**src/rtl/fifo_arb_pkg.sv**
```systemverilog
// Shared types and constants for the two-channel FIFO drain arbiter.
package fifo_arb_pkg;

   localparam int NUM_CH    = 2;
   localparam int BUF_DEPTH = 2;

   typedef logic [1:0] state_t;
   localparam state_t IDLE      = 2'd0;
   localparam state_t BURST     = 2'd1;
   localparam state_t WAIT_DONE = 2'd2;

   typedef logic [$clog2(NUM_CH)-1:0] grant_t;

endpackage

```
**src/rtl/fifo_arb_skid_buf.sv**
```systemverilog
// Two-entry output buffer holding FIFO words plus their channel/sop/eop tags.
module fifo_arb_skid_buf
   import fifo_arb_pkg::*;
#(
   parameter int WIDTH = 8
) (
   input  logic             clk,
   input  logic             rst,
   input  logic             push,
   input  logic [WIDTH-1:0] push_data,
   input  logic             push_chan,
   input  logic             push_sop,
   input  logic             push_eop,
   output logic             out_valid,
   input  logic             out_ready,
   output logic [WIDTH-1:0] out_data,
   output logic             out_chan,
   output logic             out_sop,
   output logic             out_eop,
   output logic [1:0]       count
);

   localparam int EW = WIDTH + 3;

   logic [EW-1:0] mem [BUF_DEPTH];
   logic          wr_ptr;
   logic          rd_ptr;
   logic [1:0]    cnt;
   logic          pop;
   logic [EW-1:0] head;

   assign out_valid = (cnt != 2'd0);
   assign pop       = out_valid && out_ready;
   // Idle outputs read as zero so nothing stale is visible downstream.
   assign head      = out_valid ? mem[rd_ptr] : '0;
   assign {out_data, out_chan, out_sop, out_eop} = head;
   assign count     = cnt;

   always_ff @(posedge clk) begin
      if (rst) begin
         for (int i = 0; i < BUF_DEPTH; i++) mem[i] <= '0;
         wr_ptr <= 1'b0;
         rd_ptr <= 1'b0;
         cnt    <= 2'd0;
      end else begin
         if (push) begin
            mem[wr_ptr] <= {push_data, push_chan, push_sop, push_eop};
            wr_ptr      <= ~wr_ptr;
         end
         if (pop) rd_ptr <= ~rd_ptr;
         case ({push, pop})
            2'b10:   cnt <= cnt + 2'd1;
            2'b01:   cnt <= cnt - 2'd1;
            default: cnt <= cnt;
         endcase
      end
   end

endmodule

```
**src/rtl/fifo_drain_arbiter.sv**
```systemverilog
// Round-robin drain of two FIFOs into one burst stream; each grant reads exactly
// BURST_LEN words and absorbs the FIFO's one-cycle read latency in a 2-entry buffer.
module fifo_drain_arbiter
   import fifo_arb_pkg::*;
#(
   parameter int DATA_WIDTH  = 8,
   parameter int LEVEL_WIDTH = 12,
   parameter int BURST_LEN   = 256,
   parameter int CNT_WIDTH   = $clog2(BURST_LEN + 1)
) (
   input  logic                   clk,
   input  logic                   rst,
   output logic [NUM_CH-1:0]      rd_en,
   input  logic [DATA_WIDTH-1:0]  rd_data0,
   input  logic [DATA_WIDTH-1:0]  rd_data1,
   input  logic [NUM_CH-1:0]      rd_empty,
   input  logic [LEVEL_WIDTH-1:0] rd_water_level0,
   input  logic [LEVEL_WIDTH-1:0] rd_water_level1,
   output logic                   out_valid,
   input  logic                   out_ready,
   output logic [DATA_WIDTH-1:0]  out_data,
   output logic                   out_chan,
   output logic                   out_sop,
   output logic                   out_eop,
   output logic                   busy,
   output logic                   burst_done
);

   localparam logic [CNT_WIDTH-1:0]   BURST_MAX  = CNT_WIDTH'(BURST_LEN);
   localparam logic [CNT_WIDTH-1:0]   BURST_LAST = CNT_WIDTH'(BURST_LEN - 1);
   localparam logic [LEVEL_WIDTH-1:0] LEVEL_THR  = LEVEL_WIDTH'(BURST_LEN);
   localparam logic [1:0]             BUF_FULL   = 2'(BUF_DEPTH);

   state_t                state;
   grant_t                grant;
   grant_t                last_grant;
   grant_t                pick;
   grant_t                inflight_chan;
   logic [CNT_WIDTH-1:0]  issued;
   logic [CNT_WIDTH-1:0]  fwd_cnt;
   logic                  inflight;
   logic                  inflight_sop;
   logic                  inflight_eop;
   logic [NUM_CH-1:0]     elig;
   logic [1:0]            buf_cnt;
   logic [1:0]            occ;
   logic                  pop;
   logic                  room;
   logic                  issue;
   logic                  last_accept;
   logic [DATA_WIDTH-1:0] cap_data;

   assign elig[0] = (rd_water_level0 >= LEVEL_THR) && !rd_empty[0];
   assign elig[1] = (rd_water_level1 >= LEVEL_THR) && !rd_empty[1];

   // A read is only issued if its word is guaranteed a buffer slot on return.
   assign pop   = out_valid && out_ready;
   assign occ   = buf_cnt + {1'b0, inflight};
   assign room  = (occ < BUF_FULL) || ((occ == BUF_FULL) && pop);
   assign issue = !rst && (state == BURST) && (issued != BURST_MAX)
                  && !rd_empty[grant] && room;

   assign last_accept = (state == WAIT_DONE) && pop && (fwd_cnt == BURST_LAST);
   assign burst_done  = last_accept && !rst;
   assign busy        = (state != IDLE);
   assign cap_data    = (inflight_chan == grant_t'(1)) ? rd_data1 : rd_data0;

   always_comb begin
      rd_en        = '0;
      rd_en[grant] = issue;
   end

   always_comb begin
      if (elig == 2'b11)  pick = ~last_grant;
      else if (elig[0])   pick = grant_t'(0);
      else                pick = grant_t'(1);
   end

   always_ff @(posedge clk) begin
      if (rst) begin
         state         <= IDLE;
         grant         <= grant_t'(0);
         last_grant    <= grant_t'(1);
         issued        <= '0;
         fwd_cnt       <= '0;
         inflight      <= 1'b0;
         inflight_chan <= grant_t'(0);
         inflight_sop  <= 1'b0;
         inflight_eop  <= 1'b0;
      end else begin
         inflight      <= issue;
         inflight_chan <= grant;
         inflight_sop  <= issue && (issued == '0);
         inflight_eop  <= issue && (issued == BURST_LAST);
         if (issue) issued <= issued + CNT_WIDTH'(1);
         if (pop && (fwd_cnt != BURST_MAX)) fwd_cnt <= fwd_cnt + CNT_WIDTH'(1);
         case (state)
            IDLE: begin
               if (|elig) begin
                  state      <= BURST;
                  grant      <= pick;
                  last_grant <= pick;
                  issued     <= '0;
                  fwd_cnt    <= '0;
               end
            end
            BURST:     if (issue && (issued == BURST_LAST)) state <= WAIT_DONE;
            WAIT_DONE: if (last_accept) state <= IDLE;
            default:   state <= IDLE;
         endcase
      end
   end

   fifo_arb_skid_buf #(.WIDTH(DATA_WIDTH)) u_skid (
      .clk       (clk),
      .rst       (rst),
      .push      (inflight),
      .push_data (cap_data),
      .push_chan (inflight_chan),
      .push_sop  (inflight_sop),
      .push_eop  (inflight_eop),
      .out_valid (out_valid),
      .out_ready (out_ready),
      .out_data  (out_data),
      .out_chan  (out_chan),
      .out_sop   (out_sop),
      .out_eop   (out_eop),
      .count     (buf_cnt)
   );

endmodule

```
**config.mk**
```make
export PLATFORM = asap7
export DESIGN_NAME = fifo_drain_arbiter
export DESIGN_NICKNAME = d
export VERILOG_FILES = /design/src/rtl/fifo_arb_pkg.sv /design/src/rtl/fifo_arb_skid_buf.sv /design/src/rtl/fifo_drain_arbiter.sv
export SDC_FILE = /design/constraint.sdc
export NUM_CORES = 1
export LEC_CHECK = 0
export BUFFER_PORTS_ARGS = -buffer_cell BUFx4_ASAP7_75t_R
export CORE_UTILIZATION = 45
export CORNER = WC
export DETAILED_ROUTE_END_ITERATION = 8
export PLACE_DENSITY = 0.68
export SKIP_LAST_GASP = 1
export SLEW_MARGIN = 10
export SYNTH_ARGS = -nofsm -noshare
export SYNTH_HDL_FRONTEND = slang
export SYNTH_SLANG_ARGS = --single-unit
```
**constraint.sdc**
```tcl
# times in ps, capacitances in fF
create_clock -name clk -period 1090 [get_ports clk]
set_clock_uncertainty 10 [all_clocks]
set_input_delay 218 -clock clk [delete_from_list [all_inputs] [get_ports clk]]
set_output_delay 218 -clock clk [all_outputs]
set_load 3 [all_outputs]
```
Yosys cells after proc, flatten, opt, wreduce, memory -nomap -nowiden
Memories as Yosys holds them, arrays and structs flattened. A register that Yosys moved wholly into a read port is not among the register bits.
Cells that the tools add are included.
{ "classes": {"n_reduce_logical": 29, "n_addsub": 5, "eq_ne": 13, "bitwise": 4, "mux": 29, "n_lt_le_gt_ge": 5} }
{ "op_table": {"columns": ["op", "count"], "rows": [
  ["2-to-1 mux 9 bit", 6],
  ["greater-or-equal comparator 12 x 9 -> 1 bit (second input constant)", 2],
  ["2-to-1 mux 11 bit", 2],
  ["adder 9 x 1 -> 9 bit (second input constant)", 2],
  ["== test 9 x 8 -> 1 bit (second input constant)", 2],
  ["inequality test 9 bit (second input constant)", 2],
  ["logical AND 1 bit", 15],
  ["2-to-1 mux 1 bit", 14],
  ["OR reduction 11 bit", 1],
  ["logical NOT 9 bit", 1],
  ["== test 2 bit (second input constant)", 4],
  ["2-to-1 mux 8 bit", 1],
  ["2-to-1 mux 2 bit", 3],
  ["one-hot mux 2 bit (3 select lines)", 1],
  ["nonzero test 2 bit", 3],
  ["== test 2 x 1 -> 1 bit (second input constant)", 2],
  ["logical NOT 1 bit", 4],
  ["inequality test 2 bit (second input constant)", 2],
  ["one-hot mux 2 bit (2 select lines)", 1],
  ["inverter 1 bit", 3],
  ["AND reduction 3 bit", 1],
  ["adder 2 x 1 -> 2 bit", 1],
  ["adder 2 x 1 -> 2 bit (second input constant)", 1],
  ["bitwise AND 2 bit", 1],
  ["10 further kinds", 10]
]} }
{ "totals": {"output_inout_bits": 16, "reg_bits": 30, "ramBits": 22, "mem_count": 1, "word_cells": 98, "in_bits": 45} }
{ "mem_list": {"columns": ["name", "words", "width", "rd", "rd_clocked_by_memory_dff", "write_ports", "line_no", "text"], "rows": [
  ["u_skid.mem", 2, 11, 1, 1, 2, "fifo_arb_skid_buf.sv:25", "logic [EW-1:0] mem [BUF_DEPTH];"]
]} }

Logic depth before layout (Yosys ltp)
Gate-level depths: netlist of run 1.
{ "depth": {"word_depth": 8, "depth_mapped": 8, "mapped_depth_nobuf": 6} }

Modules after synthesis
From an unflattened synthesis of run 1, not the netlist that was laid out.
{ "unflattened": {"hier_cells": 349, "area_unflattened_um2": 43.171} }
{ "modules_own_cells": {"columns": ["mod", "area_each_um2", "seq_area_each_um2", "n_inst", "cells_each"], "rows": [
  ["fifo_drain_arbiter", 21.710, 7.582, 1, 178],
  ["fifo_arb_skid_buf", 21.462, 7.873, 1, 171]
]} }

Worst setup path after synthesis of run 1
No wires, ideal clock.
{ "synth_path": {"path_type": "input -> output", "start": "input out_ready", "end": "output burst_done", "t_arrival_ps": 453.9, "path_buffers": 0, "cell_stages": 5, "path_slack_ps": 408.1, "required_time_ps": 862.0, "cell_sequence": "INVx1 OR3x2 OR2x6 OR5x1 NOR3x1"} }
{ "synth_between": {"elab_chain_len": 4} }
{ "synth_lines": {"columns": ["item", "line_no", "text"], "rows": [
  ["start: declaration", "fifo_drain_arbiter.sv:20", "input logic out_ready,"],
  ["logical AND 1 bit", "fifo_drain_arbiter.sv:57", "assign pop = out_valid && out_ready;"],
  ["logical AND 1 bit (2 in series)", "fifo_drain_arbiter.sv:63", "assign last_accept = (state == WAIT_DONE) && pop && (fwd_cnt == BURST_LAST);"],
  ["logical AND 1 bit", "fifo_drain_arbiter.sv:64", "assign burst_done = last_accept && !rst;"],
  ["end: declaration", "fifo_drain_arbiter.sv:26", "output logic burst_done"]
]} }
Every way passes these cells.

Worst setup path after layout of run 1
{ "layout_path": {"start": "input rst", "end": "output rd_en[0]"} }
{ "layout_between": {"elab_chain_len": 6} }
{ "layout_lines": {"columns": ["item", "line_no", "text"], "rows": [
  ["start: declaration", "fifo_drain_arbiter.sv:12", "input logic rst,"],
  ["logical NOT 1 bit", "fifo_drain_arbiter.sv:60", "assign issue = !rst && (state == BURST) && (issued != BURST_MAX)"],
  ["logical AND 1 bit (2 in series)", "fifo_drain_arbiter.sv:60", null],
  ["logical AND 1 bit (2 in series)", "fifo_drain_arbiter.sv:61", "&& !rd_empty[grant] && room;"],
  ["bitwise AND 2 bit (no line)", null, null],
  ["end: declaration", "fifo_drain_arbiter.sv:13", "output logic [NUM_CH-1:0] rd_en,"]
]} }
Every way passes these cells.

==> summary.md, run 1 <==
| Metric | Value |
|---|---|
| Status | completed |
| LEAKAGE | 595 nW |
| Netlist cell types | 33 |
| Synthesized area | 39.6 um^2 |
| FMAX | 1280 MHz |
| CTS Sinks | 53 |
| Synth async-reset ratio | 0% |
| Worst-path fanout max | 22 |
| Crit Path Class | in -> out |
| Iteration-0 DRC Markers | 74 |
| Core ar. | 85.8 um^2 |
| Clock Latency Late Sink | 89 ps |
| Min-delay src | inflight_eop$_SDFF_PP0_ |
| Hold Crit Endpoint | u_skid.mem[1][0]$_SDFFCE_PN0P_ |
| Clk root buf | BUFx2 |
| Max Transition Viols Final | 0 |
| Final period utilization | 71.8% |
| Post-CTS setup buffers | 0 |
| Site Rows | 34 |
| CP Launch Type | input pin |
| Port Buffers | 44 |
| Post-Syn Nets | 354 |
| CTS tree | done |
| Commonest non-fill, non-tap cell in the layout | DFFHQNx1 |
| Routed len/inst | 1.62 um |
| ANT cells | 0 |
| Max stage delay on crit path | 73 ps |
| Post-Synthesis Cells | 309 |
| Final Setup Violations | 0 |
| Reg clk slew, reported paths | 75 ps |
| Die X | 11.4 um |
| Worst slew margin | 23.2% |
| Num CTS Buffers | 5 |
| Global route overflow | 0 |
| Most common cell on crit path | BUFx4 |
| Area leader, netlist | DFFHQNx1 |
| Most frequent cells in the layout | 53 x DFFHQNx1, 44 x BUFx4, 35 x INVx1 |
| Setup TNS | 0 ps |
| Initial cell density of the core | 46.2% |
| Ys Warns | 1 |
| Largest net degree at the start of global routing | 23 |
| Yosys reg bits | 53 |
| Drc violations | 0 |
| Fin crit period | 782 ps |
| Reg-to-Reg End | fwd_cnt[2]$_SDFF_PP0_ |
| Dominant cells by area after synthesis | DFFHQNx1 39%, NAND2x1 6.6%, OR3x1 5.1% |
| R2R cell count | 6 |
| Post-DP Area | 44.0 um^2 |
| Vias in the first global route | 2,488 |
| Worst Tran Pin Value | 246 ps |
| Worst Hold Class | reg -> reg |
| Die area | 130 um^2 |
| Number of vias after detailed routing | 2,606 |
| Hold Vio Cnt, Final | 0 |
| H-tree depth | 2 |
| # resized after CTS | 0 |
| Post-synth top area share | 39.0% |
| Final Instance Area | 44.6 um^2 |
| # IOs | 61 |
| DR pass1 iterations | 3 |
| Post-layout nets | 377 |
| Reg area | 15.5 um^2 |
| GPL Wtd Cong | 0.533 |
| Routed wire length | 649 um |
| Worst Path Buf+Inv | 3 |
| DP Wirelength | 464 um |
| WHS Path Cells | 1 |
| Max_cap viols | 0 |
| Combined global-route utilization of all metal layers | 6.47% |
| PD cells | 1840 nW/um^2 |
| Layout fillers | 449 |
| Worst vdd ir | 0.000548 V |
| Crit path max-delay cell type | AND5x2 |
| Finished Layout Cells | 401 |
| Post-DRT Antenna Nets | 0 |
| First-pass GRT wire length | 1080 um |
| Via-to-Cell Ratio | 6.50 |
| Worst EP required | 862 ps |
| R2R setup slack | 611 ps |
| Critical path capture point type | output pin |
| Commonest register cell after synthesis | DFFHQNx1 |
| Die height | 11.4 um |
| Inst Count DP | 393 |
| Post-CTS Hold Buffers | 0 |
| Arrival time worst endpoint | 554 ps |
| Fraction of layout cells with a size suffix above 1 | 31.8% |
| Clock buffer depth | 2 |
| Area grow syn2layout | 12.4% |
| Worst reg2reg startpoint | u_skid.count[0]$_SDFFE_PP0P_ |
| Worst-path cell chain | BUFx4 > INVx1 > AND3x1 > AND5x2 > AND2x2 > BUFx4 |
| RSZ-0062 raised after global routing | false |
| Synthesized area per cell | 0.128 um^2 |
| CP delay by family, top | simple AND/OR/NAND/NOR gates |
| Seq/Total Area, Yosys | 39.0% |
| Footprint of the multi-input gates | 20.4 um^2 |
## report_power, final
part	internal, mW	total, mW	switching [mW]
Combinational	0.00701	0.0139	0.00641
Sequential	0.0467	0.0484	0.00151
Clock	0.00531	0.0200	0.0147
## final cells by class
type | count | area share, %
clock buffer | 6 | 0.981
clock inverter | 2 | 0.393
inverter | 35 | 3.43
multi-input combinational | 192 | 45.8
sequential | 53 | 34.7
tap | 68 | 4.45
timing repair buffer | 45 | 10.2
## per-layer routing
metal,routed length (um),global-route usage (%)
M7,0,0
M6,0,0
M5,16,1.79
M4,57,2.52
M3,297,12.6
M2,276,14.6
## how the worst max path moves through the flow
stage / from / to / depth (start not counted)
2_1_floorplan: out_ready / burst_done / 5
3_3_place_gp: rst / rd_en[0] / 6
3_5_place_dp: rst / rd_en[0] / 6
4_1_cts: rst / rd_en[0] / 6
5_1_grt: fwd_cnt[0]$_SDFF_PP0_ / burst_done / 6
6_report: rst / rd_en[0] / 6
## cell usage after synthesis (2+ instances only)
library cell	number
AOI21x1	7
OAI22x1	11
XNOR2x2	2
OR4x2	3
OA21x2	14
OR4x1	6
OA211x2	13
OR3x1	23
BUFx2	25
NAND2x1	30
AND2x2	10
INVx1	35
AND4x1	6
BUFx3	3
NOR2x1	9
NOR3x1	3
OR5x1	2
OAI21x1	17
DFFHQNx1	53
XOR2x2	4
AO21x1	5
AND3x1	16
AND4x2	2
## cell families after synthesis
group | Yosys count | share of synthesized area [%]
buffers and inverters | 64 | 9.49
AND/OR/NAND/NOR | 117 | 28.7
AO/OA/AOI/OAI | 69 | 20.4
XOR/XNOR | 6 | 2.43
flip-flops | 53 | 39.0
## sequential cells by signal (all words and copies together) (netlist names), named ones only
register       flops
u_skid.mem        22
inflight_chan      1
fwd_cnt            9
u_skid.count       2
inflight_eop       1
last_grant         1
state              2
u_skid.rd_ptr      1
issued             9
grant              1
u_skid.wr_ptr      1
inflight_sop       1
inflight           1
## through the flow
step / utilization (%) / total power, mW / hold WS, ps / worst slack [ps]
after CTS: 52.0 / 0.0828 / 57.7 / 305
after detailed placement: 51.3 / 0.0642 / 68.5 / 306
after floorplan: - / 0.0609 / 66.2 / 408
after global routing: 52.0 / 0.0850 / 58.0 / 292
after global placement: 51.3 / 0.0642 / 68.7 / 305
final: 52.0 / 0.0822 / 58.2 / 308
No activity file was read; power rests on OpenSTA's default activity.
==> run 2: changes to the inputs <==
--- a/config.mk
+++ b/config.mk
@@ -9,7 +9,7 @@
 export CORE_UTILIZATION = 45
 export CORNER = WC
 export DETAILED_ROUTE_END_ITERATION = 8
-export PLACE_DENSITY = 0.68
+export PLACE_DENSITY = 0.71
 export SKIP_LAST_GASP = 1
 export SLEW_MARGIN = 10
 export SYNTH_ARGS = -nofsm -noshare
==> constraint.sdc (replaced) <==
# times in ps, capacitances in fF
create_clock -name clk -period 640 [get_ports clk]
set_clock_uncertainty 10 [all_clocks]
set_input_delay 128 -clock clk [delete_from_list [all_inputs] [get_ports clk]]
set_output_delay 128 -clock clk [all_outputs]
set_load 3 [all_outputs]
==> summary.md, run 2 (same netlist as run 1, synthesis figures left out) <==
| Metric | Value |
|---|---|
| Status | completed |
| Core ar. | 85.8 um^2 |
| Reg clk slew, reported paths | 80 ps |
| Top flop regs | u_skid.mem: 22 flops, fwd_cnt: 9 flops, issued: 9 flops |
| PD cells | 3160 nW/um^2 |
| Post-layout nets | 388 |
| Crit Path Class | reg -> out |
| Post-DRT Antenna Nets | 0 |
| Inst Count DP | 398 |
| Global route overflow | 0 |
| Num CTS Buffers | 5 |
| CP Depth | 6 |
| Post-CTS Hold Buffers | 0 |
| CTS Sinks | 53 |
| Crit path max-delay cell type | DFFHQNx1 |
| Worst Tran Pin Value | 242 ps |
| ANT cells | 0 |
| Clk root buf | BUFx2 |
| Fin worst setup slack | 11.0 ps |
| Post-DP Area | 44.3 um^2 |
| Port Buffers | 44 |
| H-tree depth | 2 |
| Critical path capture point type | output pin |
| R2R cell count | 5 |
| Worst-path fanout max | 3 |
| Max stage delay on crit path | 97 ps |
| Clock Latency Late Sink | 89 ps |
| Most frequent cells in the layout | 53 x DFFHQNx1, 43 x BUFx4, 35 x INVx1 |
| Die area | 130 um^2 |
| Most flops, register | u_skid.mem |
| Routed wire length | 645 um |
| R2R setup slack | 184 ps |
| Critical path startpoint | fwd_cnt[1]$_SDFF_PP0_ |
| FMAX | 1590 MHz |
| Vias in the first global route | 2,562 |
| Fraction of layout cells with a size suffix above 1 | 34.0% |
| Worst Path Buf+Inv | 1 |
| Final period utilization | 98.3% |
| # IOs | 61 |
| Commonest non-fill, non-tap cell in the layout | DFFHQNx1 |
| GPL Wtd Cong | 0.521 |
| RSZ-0062 raised after global routing | true |
| Fin crit period | 629 ps |
| CTS tree | done |
| Worst EP required | 502 ps |
| Finished Layout Cells | 412 |
| Max_cap viols | 0 |
| Site Rows | 34 |
| Worst Hold Class | reg -> reg |
| Footprint of the multi-input gates | 20.4 um^2 |
| Clock buffer depth | 2 |
| Final Instance Area | 45.8 um^2 |
| Dpl ws | 54.8 ps |
| Die height | 11.4 um |
| Max Transition Viols Final | 0 |
| Largest net degree at the start of global routing | 23 |
| DR pass1 iterations | 4 |
| Worst slew margin | 24.3% |
| Die X | 11.4 um |
| CP delay by family, top | simple AND/OR/NAND/NOR gates |
| Worst vdd ir | 0.000878 V |
| Worst-path cell chain | OR4x1 > OR3x2 > OR2x6 > OR5x1 > NOR3x1 > BUFx6f |
| LEAKAGE | 617 nW |
| Combined global-route utilization of all metal layers | 6.39% |
| Critical Path Sink | burst_done |
| Area grow syn2layout | 15.4% |
| Number of vias after detailed routing | 2,660 |
| Reg-to-Reg End | inflight_eop$_SDFF_PP0_ |
| Via-to-Cell Ratio | 6.46 |
| Hold Vio Cnt, Final | 0 |
| CP Launch Type | register |
| Initial cell density of the core | 46.2% |
| First-pass GRT wire length | 1080 um |
| Reg area | 15.5 um^2 |
| Drc violations | 0 |
| Arrival time worst endpoint | 491 ps |
| Worst reg2reg startpoint | inflight$_SDFF_PP0_ |
| Routed len/inst | 1.57 um |
| Iteration-0 DRC Markers | 87 |
| Final Setup Violations | 0 |
| Layout fillers | 465 |
| DP Wirelength | 473 um |
| Max FFs per register | 22 |
| Setup TNS | 0 ps |
==> run 2: cell types whose count changed in the layout (fill, tap and decap cells not counted) <==
cell	delta
BUFx2	+10
BUFx10	+1
BUFx4	-1
BUFx6f	+1
CKINVDCx5p33	+1
INVx5	-1
==> run 2: repair_timing <==
| action | in CTS | in global routing |
|---|---|---|
| hold endpoints to repair | 0 | 0 |
| resized for setup | 1 | 1 |
| pin swaps | 1 | 3 |
| setup endpoints to repair | 1 | 1 |
| setup buffers | 4 | 2 |
==> run 2: layout make-up <==
type,instances,area share (%)
clock buffer,6,1.24
clock inverter,2,0.860
inverter,35,3.35
multi-input combinational,192,44.6
sequential,53,33.8
tap,68,4.33
timing repair buffer,56,11.8
==> run 2: where the power goes <==
part	switching, mW	internal (mW)
sequential	0.00206	0.0796
clock	0.0254	0.0132
combinational	0.0116	0.0123
total	0.0390	0.105
==> run 2: worst min-delay path by stage <==
stage,end,startpoint,cells past startpoint
after floorplan,u_skid.mem[0][7]$_SDFFCE_PN0P_,u_skid.mem[0][7]$_SDFFCE_PN0P_,1
after global placement,u_skid.mem[0][7]$_SDFFCE_PN0P_,u_skid.mem[0][7]$_SDFFCE_PN0P_,1
after detailed placement,u_skid.mem[1][1]$_SDFFCE_PN0P_,inflight_sop$_SDFF_PP0_,1
after CTS,u_skid.mem[1][1]$_SDFFCE_PN0P_,inflight_sop$_SDFF_PP0_,1
after global routing,u_skid.mem[1][1]$_SDFFCE_PN0P_,inflight_sop$_SDFF_PP0_,1
final,u_skid.mem[1][1]$_SDFFCE_PN0P_,inflight_sop$_SDFF_PP0_,1
==> run 2: stage by stage <==
stage / hold WS [ps] / power [mW] / util, %
3_3_place_gp: 69.2 / 0.109 / 51.7
5_1_grt: 69.7 / 0.149 / 53.4
4_1_cts: 68.0 / 0.146 / 53.2
2_1_floorplan: 66.2 / 0.103 / -
3_5_place_dp: 70.1 / 0.110 / 51.7
6_report: 67.0 / 0.145 / 53.4
==> run 2: worst register-to-register path: cells and delay by family (launching register included) <==
kind          cells  stage delay [ps]
simple gates      4              263
flops             1              144
buf+inv           1               21
==> run 2: layer usage <==
metal	vias to the layer above	routed length (um)	global-route usage, %
M1	1117	-	-
M2	1421	273	14.7
M3	103	305	12.8
M4	19	52	2.11
M5	0	15	1.56
M6	0	0	0
M7	-	0	0
==> run 3: changes to the inputs <==
--- a/config.mk
+++ b/config.mk
@@ -5,6 +5,7 @@
 export SDC_FILE = /design/constraint.sdc
 export NUM_CORES = 1
 export LEC_CHECK = 0
+export ABC_AREA = 1
 export BUFFER_PORTS_ARGS = -buffer_cell BUFx4_ASAP7_75t_R
 export CORE_UTILIZATION = 45
 export CORNER = WC
==> summary.md, run 3 <==
| Metric | Value |
|---|---|
| Status | completed |
| H-tree depth | 2 |
| R2R cell count | 8 |
| Ys Warns | 1 |
| Top flop regs | u_skid.mem: 22 flops, fwd_cnt: 9 flops, issued: 9 flops |
| Layout fillers | 501 |
| Worst reg2reg startpoint | u_skid.count[0]$_SDFFE_PP0P_ |
| Worst Path Buf+Inv | 1 |
| WHS Path Cells | 2 |
| Die X | 11.6 um |
| R2R setup slack | 187 ps |
| Most frequent cells in the layout | 52 x DFFHQNx1, 45 x INVx1, 44 x BUFx4 |
| Fin crit period | 605 ps |
| Post-synth top area share | 37.2% |
| Internal Power | 0.106 mW |
| Max_cap viols | 0 |
| Post-Syn Nets | 372 |
| Initial cell density of the core | 46.1% |
| Commonest register cell after synthesis | DFFHQNx1 |
| Routed len/inst | 1.49 um |
| Netlist cell types | 30 |
| Post-DRT Antenna Nets | 0 |
| Worst Tran Pin Value | 203 ps |
| Post-synth top cells | 53 x DFFHQNx1, 45 x INVx1, 43 x NAND2x1 |
| Hold Vio Cnt, Final | 0 |
| Worst vdd ir | 0.00106 V |
| WHS | 58.5 ps |
| Core ar. | 90.3 um^2 |
| Worst-path fanout max | 10 |
| Clock buffer depth | 2 |
| Commonest non-fill, non-tap cell in the layout | DFFHQNx1 |
| Num CTS Buffers | 5 |
| Die height | 11.6 um |
| DR pass1 iterations | 3 |
| First-pass GRT wire length | 1130 um |
| Number of vias after detailed routing | 2,641 |
| Site Rows | 35 |
| # IOs | 61 |
| Min-delay src | rst |
| Synthesized area | 41.6 um^2 |
| M2 WL | 276 um |
| FMAX | 1650 MHz |
| Worst Hold Class | in -> reg |
| M4 routed WL | 42 um |
| Global route overflow | 0 |
| M3 wire length | 304 um |
| Routed wire length | 650 um |
| Arrival time worst endpoint | 467 ps |
| Seq/Total Area, Yosys | 37.2% |
| Most flops, register | u_skid.mem |
| Post-CTS Hold Buffers | 0 |
| DP Wirelength | 497 um |
| Worst EP required | 502 ps |
| Most common cell on crit path | NOR2x1 |
| Post-Synthesis Cells | 327 |
| CTS tree | done |
| ANT cells | 0 |
| Drc violations | 0 |
| Crit path max-delay cell type | DFFHQNx2 |
| CTS Sinks | 53 |
| RSZ-0062 raised after global routing | false |
| Combined global-route utilization of all metal layers | 6.28% |
| Clk root buf | BUFx2 |
| Port Buffers | 44 |
| Reg clk slew, reported paths | 76 ps |
| Setup TNS | 0 ps |
| Reg-to-Reg End | issued[0]$_SDFF_PP0_ |
| GPL Wtd Cong | 0.495 |
| CP delay by family, top | simple AND/OR/NAND/NOR gates |
| Max Transition Viols Final | 0 |
| Vias in the first global route | 2,607 |
| Worst slew margin | 36.6% |
| Area leader, netlist | DFFHQNx1 |
| Area grow syn2layout | 14.5% |
| Worst-path cell chain | NOR2x1 > XOR2x2 > NAND2x1 > NAND3x2 > NOR2x1 > BUFx4 |
| Clock Latency Late Sink | 89 ps |
| Via-to-Cell Ratio | 6.07 |
| Final period utilization | 94.5% |
| LEAKAGE | 613 nW |
| Final Setup Violations | 0 |
| Reg area | 15.5 um^2 |
| Comb pwr share | 17.7% |
| PD cells | 3080 nW/um^2 |
| Largest net degree at the start of global routing | 23 |
| Post-layout nets | 409 |
| Hold Crit Endpoint | inflight_chan$_SDFF_PP0_ |
| Most numerous cell in the Yosys netlist | DFFHQNx1 |
| Die area | 135 um^2 |
| Yosys reg bits | 53 |
| Sw Ratio | 27.4% |
| Crit Path Class | reg -> out |
| Max FFs per register | 22 |
| Clock share of power | 26.7% |
| Iteration-0 DRC Markers | 29 |
| Synth async-reset ratio | 0% |
| Register share of total power | 55.6% |
| CP Launch Type | register |
| Max stage delay on crit path | 119 ps |
| Footprint of the multi-input gates | 22.1 um^2 |
| Fraction of layout cells with a size suffix above 1 | 31.5% |
| Critical path capture point type | output pin |
| Dominant cells by area after synthesis | DFFHQNx1 37%, NAND2x1 9.0%, OAI22x1 7.4% |
| Synthesized area per cell | 0.127 um^2 |
| Switching power | 0.0402 mW |
==> run 3: changes by cell type after synthesis, sizes merged, moves of 8 or more <==
cell,change
NOR2,+24
OR3,-21
AOI21,+17
NAND2,+16
INV,+12
OAI22,+10
OAI21,-9
OR4,-9
AND3,-8
==> run 3: what timing repair did <==
item / 4_1_cts / 5_1_grt
cloned: 0 / 0
endpoints found under the setup margin: 2 / 2
gates resized for setup: 1 / 0
setup buffers: 0 / 6
==> run 3: kinds of logic (layout without fill, tap and decap cells) <==
family / after synthesis / count (layout) / share of synthesized area, %
xor gates and xnor gates: 5 / 5 / 1.96
DFF: 53 / 53 / 37.2
and+or+nand+nor: 119 / 119 / 27.8
AOI/OAI and AO/OA: 81 / 81 / 23.4
buffers and inverters: 69 / 107 / 9.71
==> run 3: cell type report <==
class / count / share of cell area [%]
clock inverters: 1 / 0.214
clock buffers: 7 / 1.44
repair buffers: 52 / 10.6
multi-input cells: 205 / 46.4
flip-flops and latches: 53 / 32.5
inverters: 47 / 4.56
well taps: 70 / 4.28
==> run 3: through the flow <==
| stage | utilization, % | setup WS, ps | power (mW) | std cells | area (um^2) |
|---|---|---|---|---|---|
| floorplan | - | 172 | 0.105 | 327 | 41.6 |
| global placement | 51.4 | 74.0 | 0.110 | 421 | 46.4 |
| detailed placement | 51.4 | 71.0 | 0.110 | 421 | 46.4 |
| CTS | 52.3 | 7.46 | 0.147 | 429 | 47.2 |
| global route | 52.8 | 8.68 | 0.151 | 435 | 47.6 |
| finish | 52.8 | 35.0 | 0.147 | 435 | 47.6 |
==> run 3: worst register-to-register path: cells and delay by family, from the launching register on <==
family,cells,stage delay (ps)
buf+inv,1,44
compound gates,1,45
simple gates,6,215
flops,1,119
==> run 3: worst max-delay path by stage <==
| stage | startpoint | to | slack, ps | depth (start not counted) |
|---|---|---|---|---|
| finish | u_skid.count[0]$_SDFFE_PP0P_ | rd_en[0] | 35 | 6 |
| global placement | out_ready | rd_en[0] | 74 | 8 |
| floorplan | rst | rd_en[0] | 172 | 6 |
| global route | u_skid.count[0]$_SDFFE_PP0P_ | rd_en[0] | 9 | 6 |
| detailed placement | out_ready | rd_en[1] | 71 | 8 |
| CTS | inflight$_SDFF_PP0_ | rd_en[0] | 7 | 6 |
==> run 3: per-layer routing <==
layer  up-vias  part of all wire, %  global-route usage [%]
M4          27                  6.5                    1.60
M7           -                    0                       0
M6           0                    0                       0
M3         109                   47                    12.2
M2        1384                   42                    14.3
M1        1121                    -                       -
M5           0                  4.2                    2.60
==> run 3: power by group through the flow <==
stage	clock network [mW]	logic [mW]	registers [mW]
4_1_cts	0.0401	0.0255	0.0817
2_1_floorplan	0	0.0203	0.0842
3_5_place_dp	0	0.0254	0.0849
5_1_grt	0.0423	0.0274	0.0817
6_report	0.0392	0.0260	0.0815
3_3_place_gp	0	0.0252	0.0849
